**src/rtl/alu_seq.sv**
```systemverilog
// alu_seq: handshaked ALU, single-cycle ops plus optional iterative multiplier.
// Ports: in_valid/in_ready + x,y,funct in; out_valid/out_ready + result,eq,lt out.
// Macro ALU_SEQ_MUL_EN enables the shift-add multiplier (funct 1000).
module alu_seq #(
  parameter int WIDTH = 8
) (
  input  logic             clk,
  input  logic             reset,
  input  logic             in_valid,
  output logic             in_ready,
  input  logic [WIDTH-1:0] x,
  input  logic [WIDTH-1:0] y,
  input  logic [3:0]       funct,
  output logic             out_valid,
  input  logic             out_ready,
  output logic [WIDTH-1:0] result,
  output logic             eq,
  output logic             lt
);

  localparam int SHW = $clog2(WIDTH);

  typedef enum logic [1:0] {
    IDLE,
    BUSY,
    DONE
  } state_e;

  state_e           state_q, state_d;
  logic [WIDTH-1:0] res_q, res_d;
  logic             eq_q, eq_d;
  logic             lt_q, lt_d;

  logic [WIDTH-1:0] alu_res;
  logic             alu_eq;
  logic             alu_lt;
  logic             is_mul;
  logic             big_y;
  logic             fire;

  // WIDTH is a power of two, so y >= WIDTH iff any bit above the shamt field is set
  assign big_y = |(y >> SHW);

  assign in_ready = ~reset &
                    ((state_q == IDLE) |
                     ((state_q == DONE) & out_ready));
  assign fire     = in_valid & in_ready;

  always_comb begin
    alu_res = '0;
    alu_eq  = 1'b0;
    alu_lt  = 1'b0;
    is_mul  = 1'b0;
    unique case (funct)
      4'b0101: alu_res = x + y;
      4'b0100: alu_res = x - y;
      4'b1110: alu_res = big_y ? '0 : x << y[SHW-1:0];
      4'b0111: alu_res = big_y ? '0 : x >> y[SHW-1:0];
      4'b0001: alu_res = x ^ y;
      4'b0011: alu_res = x & y;
      4'b0010: alu_res = x | y;
      4'b0110: begin
        alu_res = x;
        alu_eq  = (x == y);
        alu_lt  = (x < y);
      end
`ifdef ALU_SEQ_MUL_EN
      4'b1000: is_mul = 1'b1;
`endif
      // SH: y[SHW] selects direction, y[SHW-1:0] the amount
      default: alu_res = y[SHW] ? x >> y[SHW-1:0]
                                : x << y[SHW-1:0];
    endcase
  end

`ifdef ALU_SEQ_MUL_EN
  logic [WIDTH-1:0] acc_q, acc_d;
  logic [WIDTH-1:0] mc_q, mc_d;
  logic [WIDTH-1:0] mp_q, mp_d;
  logic [SHW-1:0]   cnt_q, cnt_d;
  logic [WIDTH-1:0] acc_nx;

  // multiplicand shifts up, multiplier shifts down; high bits fall off
  assign acc_nx = acc_q + (mp_q[0] ? mc_q : '0);
`endif

  always_comb begin
    state_d = state_q;
    res_d   = res_q;
    eq_d    = eq_q;
    lt_d    = lt_q;
`ifdef ALU_SEQ_MUL_EN
    acc_d   = acc_q;
    mc_d    = mc_q;
    mp_d    = mp_q;
    cnt_d   = cnt_q;
`endif
    unique case (state_q)
      IDLE, DONE: begin
        if ((state_q == DONE) && out_ready) state_d = IDLE;
        if (fire) begin
          if (is_mul) begin
            state_d = BUSY;
`ifdef ALU_SEQ_MUL_EN
            acc_d   = '0;
            mc_d    = x;
            mp_d    = y;
            cnt_d   = '0;
`endif
          end else begin
            state_d = DONE;
            res_d   = alu_res;
            eq_d    = alu_eq;
            lt_d    = alu_lt;
          end
        end
      end
      BUSY: begin
`ifdef ALU_SEQ_MUL_EN
        acc_d = acc_nx;
        mc_d  = mc_q << 1;
        mp_d  = mp_q >> 1;
        cnt_d = cnt_q + 1'b1;
        if (&cnt_q) begin
          state_d = DONE;
          res_d   = acc_nx;
          eq_d    = 1'b0;
          lt_d    = 1'b0;
        end
`else
        state_d = IDLE;
`endif
      end
      default: state_d = IDLE;
    endcase
  end

  always_ff @(posedge clk) begin
    if (reset) begin
      state_q <= IDLE;
      res_q   <= '0;
      eq_q    <= 1'b0;
      lt_q    <= 1'b0;
    end else begin
      state_q <= state_d;
      res_q   <= res_d;
      eq_q    <= eq_d;
      lt_q    <= lt_d;
    end
  end

`ifdef ALU_SEQ_MUL_EN
  always_ff @(posedge clk) begin
    if (reset) begin
      acc_q <= '0;
      mc_q  <= '0;
      mp_q  <= '0;
      cnt_q <= '0;
    end else begin
      acc_q <= acc_d;
      mc_q  <= mc_d;
      mp_q  <= mp_d;
      cnt_q <= cnt_d;
    end
  end
`endif

  assign out_valid = (state_q == DONE);
  assign result    = res_q;
  assign eq        = eq_q;
  assign lt        = lt_q;

endmodule

```
**config.mk**
```make
export PLATFORM = asap7
export DESIGN_NAME = alu_seq
export DESIGN_NICKNAME = d
export VERILOG_FILES = /design/src/rtl/alu_seq.sv
export SDC_FILE = /design/constraint.sdc
export NUM_CORES = 1
export LEC_CHECK = 0
export BUFFER_PORTS_ARGS = -buffer_cell BUFx2_ASAP7_75t_R
export CORE_MARGIN = 2.5
export CORE_UTILIZATION = 40
export CORNER = BC
export CTS_BUF_LIST = BUFx16f_ASAP7_75t_R
export CTS_CLUSTER_DIAMETER = 20
export DETAILED_ROUTE_END_ITERATION = 10
export SLEW_MARGIN = 30
export SYNTH_ARGS = -nofsm -noshare
export SYNTH_HDL_FRONTEND = slang
export SYNTH_SLANG_ARGS = --single-unit
```
**constraint.sdc**
```tcl
# times in ps, capacitances in fF
create_clock -name clk -period 210 [get_ports clk]
set_input_delay 21 -clock clk [delete_from_list [all_inputs] [get_ports clk]]
set_output_delay 21 -clock clk [all_outputs]
set_load 2 [all_outputs]
```
==> flow_metrics.env <==
export IMPL_start_util=0.4171
export IMPL_worst_pin_slew_ps=43.88
export IMPL_wl_um=935
export IMPL_crit_path_max_fanout=2
export IMPL_fmax_ghz=5.124
export IMPL_max_cap_violations=0
export IMPL_synth_compound_area_frac=0.4073
export IMPL_multi_input_area_um2=26.89
export IMPL_ys_ff_latch=11
export IMPL_p_clk_frac=0.319
export IMPL_finalNetCount=404
export IMPL_switching_share=0.3275
export IMPL_finalSetupViolCount=0
export IMPL_postCtsHoldBufs=0
export IMPL_cts_tree="done"
export IMPL_p_sw_w=0.0001734
export IMPL_clockBufferDepth=2
export IMPL_yosysWarnings=1
export IMPL_synthSimpleGateAreaFrac=0.2722
export IMPL_worstSetupStartpointType="primary input"
export IMPL_avgViaCountPerCell=7.215
export IMPL_power_frac_seq=0.176
export IMPL_drtPass1Iterations=4
export IMPL_p_int_w=0.0003561
export IMPL_yosysUniqueCellTypes=42
export IMPL_async_reset_ff_frac=0
export IMPL_grt_use_total=0.05486
export IMPL_fin_util=0.5062
export IMPL_die_y_um=14.24
export IMPL_critical_path_class="primary input to flop"
export IMPL_post_drt_wl_per_cell_um=2.115
export IMPL_startpoint="x[0]"
export IMPL_skew_ps=0.8187
export IMPL_antenna_cells=0
export IMPL_avgSynthCellArea_um2=0.1063
export IMPL_fin_crit_sh=0.9294
export IMPL_drv_slew=0
export IMPL_hold_path_class="primary input to flop"
export IMPL_ant_nets=0
export IMPL_cp_required_ps=226
export IMPL_p_per_area_mw_per_mm2=12790
export IMPL_hpwl_um=789.4
export IMPL_synthesis_area_um2=34.12
export IMPL_p_comb_frac=0.505
export IMPL_synthTopCellsByArea="DFFHQNx1, OA21x2, NAND2x1"
export IMPL_grt_pass1_wl_um=1448
export IMPL_synth_comb_area_leader="compound AO/OA/AOI/OAI gates"
export IMPL_relSlewSlack=0.8629
export IMPL_synth_adder_area_share=0.04103
export IMPL_die_x_um=14.24
export IMPL_cts_sinks=11
export IMPL_endpoint="result[7]"
export IMPL_drc=0
export IMPL_hp_start="in_valid"
export IMPL_grt_max_degree=28
export IMPL_rsz0062_at_grt="false"
export IMPL_core_um2=81.79
export IMPL_finalHoldViolCount=0
export IMPL_period_minus_slack_ps=195.2
export IMPL_cts_setup_buffers=0
export IMPL_clkSlewWorstSetupHoldPaths_ps=6
export IMPL_num_vias=3189
export IMPL_clockRootBuffer="BUFx16f"
export IMPL_gp_congestion=0.6267
export IMPL_r2r_end="result[1]"
export IMPL_rrSetupSlack_ps=17
export IMPL_grt_pass1_vias=2908
export IMPL_synthCells=321
export IMPL_regArea_um2=3.208
export IMPL_fp_row_count=33
export IMPL_status="complete, no violations"
export IMPL_synth_xor_area_frac=0.06581
export IMPL_clock_latency_ps=27
export IMPL_synthFlopType="DFFHQNx1"
export IMPL_cts_resized=0
export IMPL_p_leak_nw=26.50
export IMPL_rr_startpoint="state_q[1]"
export IMPL_drtIter0Drc=126
export IMPL_area_delta_synth_final_pct=21.37
export IMPL_grt_ovfl_total=0
export IMPL_ios=36
export IMPL_layout_drive_gt1_share=0.4867
export IMPL_synth_top_area_frac=0.09402
export IMPL_hold_slack_ps=13.10
export IMPL_io_buffers=35
export IMPL_die_area_um2=202.6
export IMPL_seq_area_frac_synth=0.09402
export IMPL_r2r_cells=7
export IMPL_critical_path_arrival_ps=211
export IMPL_cts_buffers=3
export IMPL_h_tree_depth=1
export IMPL_yosysTopAreaCell="DFFHQNx1"
export IMPL_vdd_ir_drop_max_uv=6770
export IMPL_syn_nets=348
export IMPL_num_fill_cells=476
export IMPL_cp_end_kind="flop"
==> metrics by stage <==
step                      total power (W)  worst slack (ps)  area, um2  instances  TNS [ps]
after detailed placement        0.0003613            -17.03      40.40        438    -69.48
after global routing            0.0005459             7.455      41.41        442         0
final                           0.0005296             14.84      41.41        442         0
after CTS                       0.0005310             15.12      41.41        442         0
after global placement          0.0003603            -15.80      40.40        438    -60.74
after floorplan                 0.0003068            -8.001      34.53        321    -19.55
==> worst min path at each step <==
stage	end	slack (ps)	cells after the start
after global placement	state_q[1]	41	2
after global routing	state_q[1]	12	2
after CTS	state_q[1]	12	2
final	state_q[1]	13	2
after detailed placement	state_q[1]	41	2
after floorplan	state_q[1]	27	1
==> routing by layer <==
layer	global-route usage	wire length (um)
M2	0.1252	358
M3	0.1106	446
M4	0.01702	104
M5	0.01149	25
M6	0	0
M7	0	0
==> synth_stat cells, types with 5 or more instances <==
master and number:
OR4x1 6, AND2x2 12, AO21x1 25, AND3x1 13
AND4x1 6, NAND2x1 28, OA211x2 20, DFFHQNx1 11
XNOR2x2 12, BUFx2 21, OR2x2 7, OA21x2 28
NOR2x1 12, INVx1 34, OAI21x1 5, AO221x1 10
OR3x1 10, MAJx2 6, AOI22x1 5, AOI21x1 10
==> layout make-up <==
cell class / count / share of cell area
multi-input cells: 244 / 0.6493
repair buffers: 79 / 0.1602
clock buffers: 3 / 0.02324
well taps: 66 / 0.04648
flip-flops and latches: 11 / 0.07746
clock inverters: 1 / 0.001056
inverters: 38 / 0.04225
==> cells by family after synthesis <==
logic type               count (synthesis)
AO/OA/AOI/OAI                          120
XOR/XNOR                                14
adder cells (fa/ha/maj)                  9
buffers and inverters                   66
flip-flops                              11
AND/OR/NAND/NOR                        101
==> critical path, stage by stage <==
cell and delay, ps:
BUFx2 14, NAND2x2 10, INVx2 8, FAx1 20, INVx1 14, FAx1 18
INVx1 13, AO21x1 19, AO221x1 21, AND2x2 14, XNOR2x2 20, NAND2x1 8
AOI21x1 9
==> cells in the final DEF (no fill, tap or decap), types with 5 or more instances in the layout <==
cell type	Yosys	layout
AND2x2	12	12
AND3x1	13	13
AND4x1	6	6
AO21x1	25	25
AO221x1	10	10
AOI21x1	10	10
AOI22x1	5	5
BUFx2	21	35
BUFx3	3	40
DFFHQNx1	11	11
INVx1	34	34
MAJx2	6	6
NAND2x1	28	27
NOR2x1	12	12
OA211x2	20	20
OA21x2	28	28
OAI21x1	5	5
OR2x2	7	7
OR3x1	10	10
OR4x1	6	6
XNOR2x2	12	12
==> power by group through the flow <==
stage                     Combinational [W]  Clock, W  Sequential (W)
after floorplan                    0.000213         0       0.0000939
after global placement             0.000266         0       0.0000943
after detailed placement           0.000267         0       0.0000944
after CTS                          0.000267  0.000170       0.0000932
after global routing               0.000279  0.000174       0.0000936
final                              0.000267  0.000169       0.0000931
==> flip-flops by register name, summed over array words and instances, names as in the netlist <==
signal / cells
result: 8
eq: 1
lt: 1
state_q: 1
Note: power is estimated with default switching activity, not from simulation.
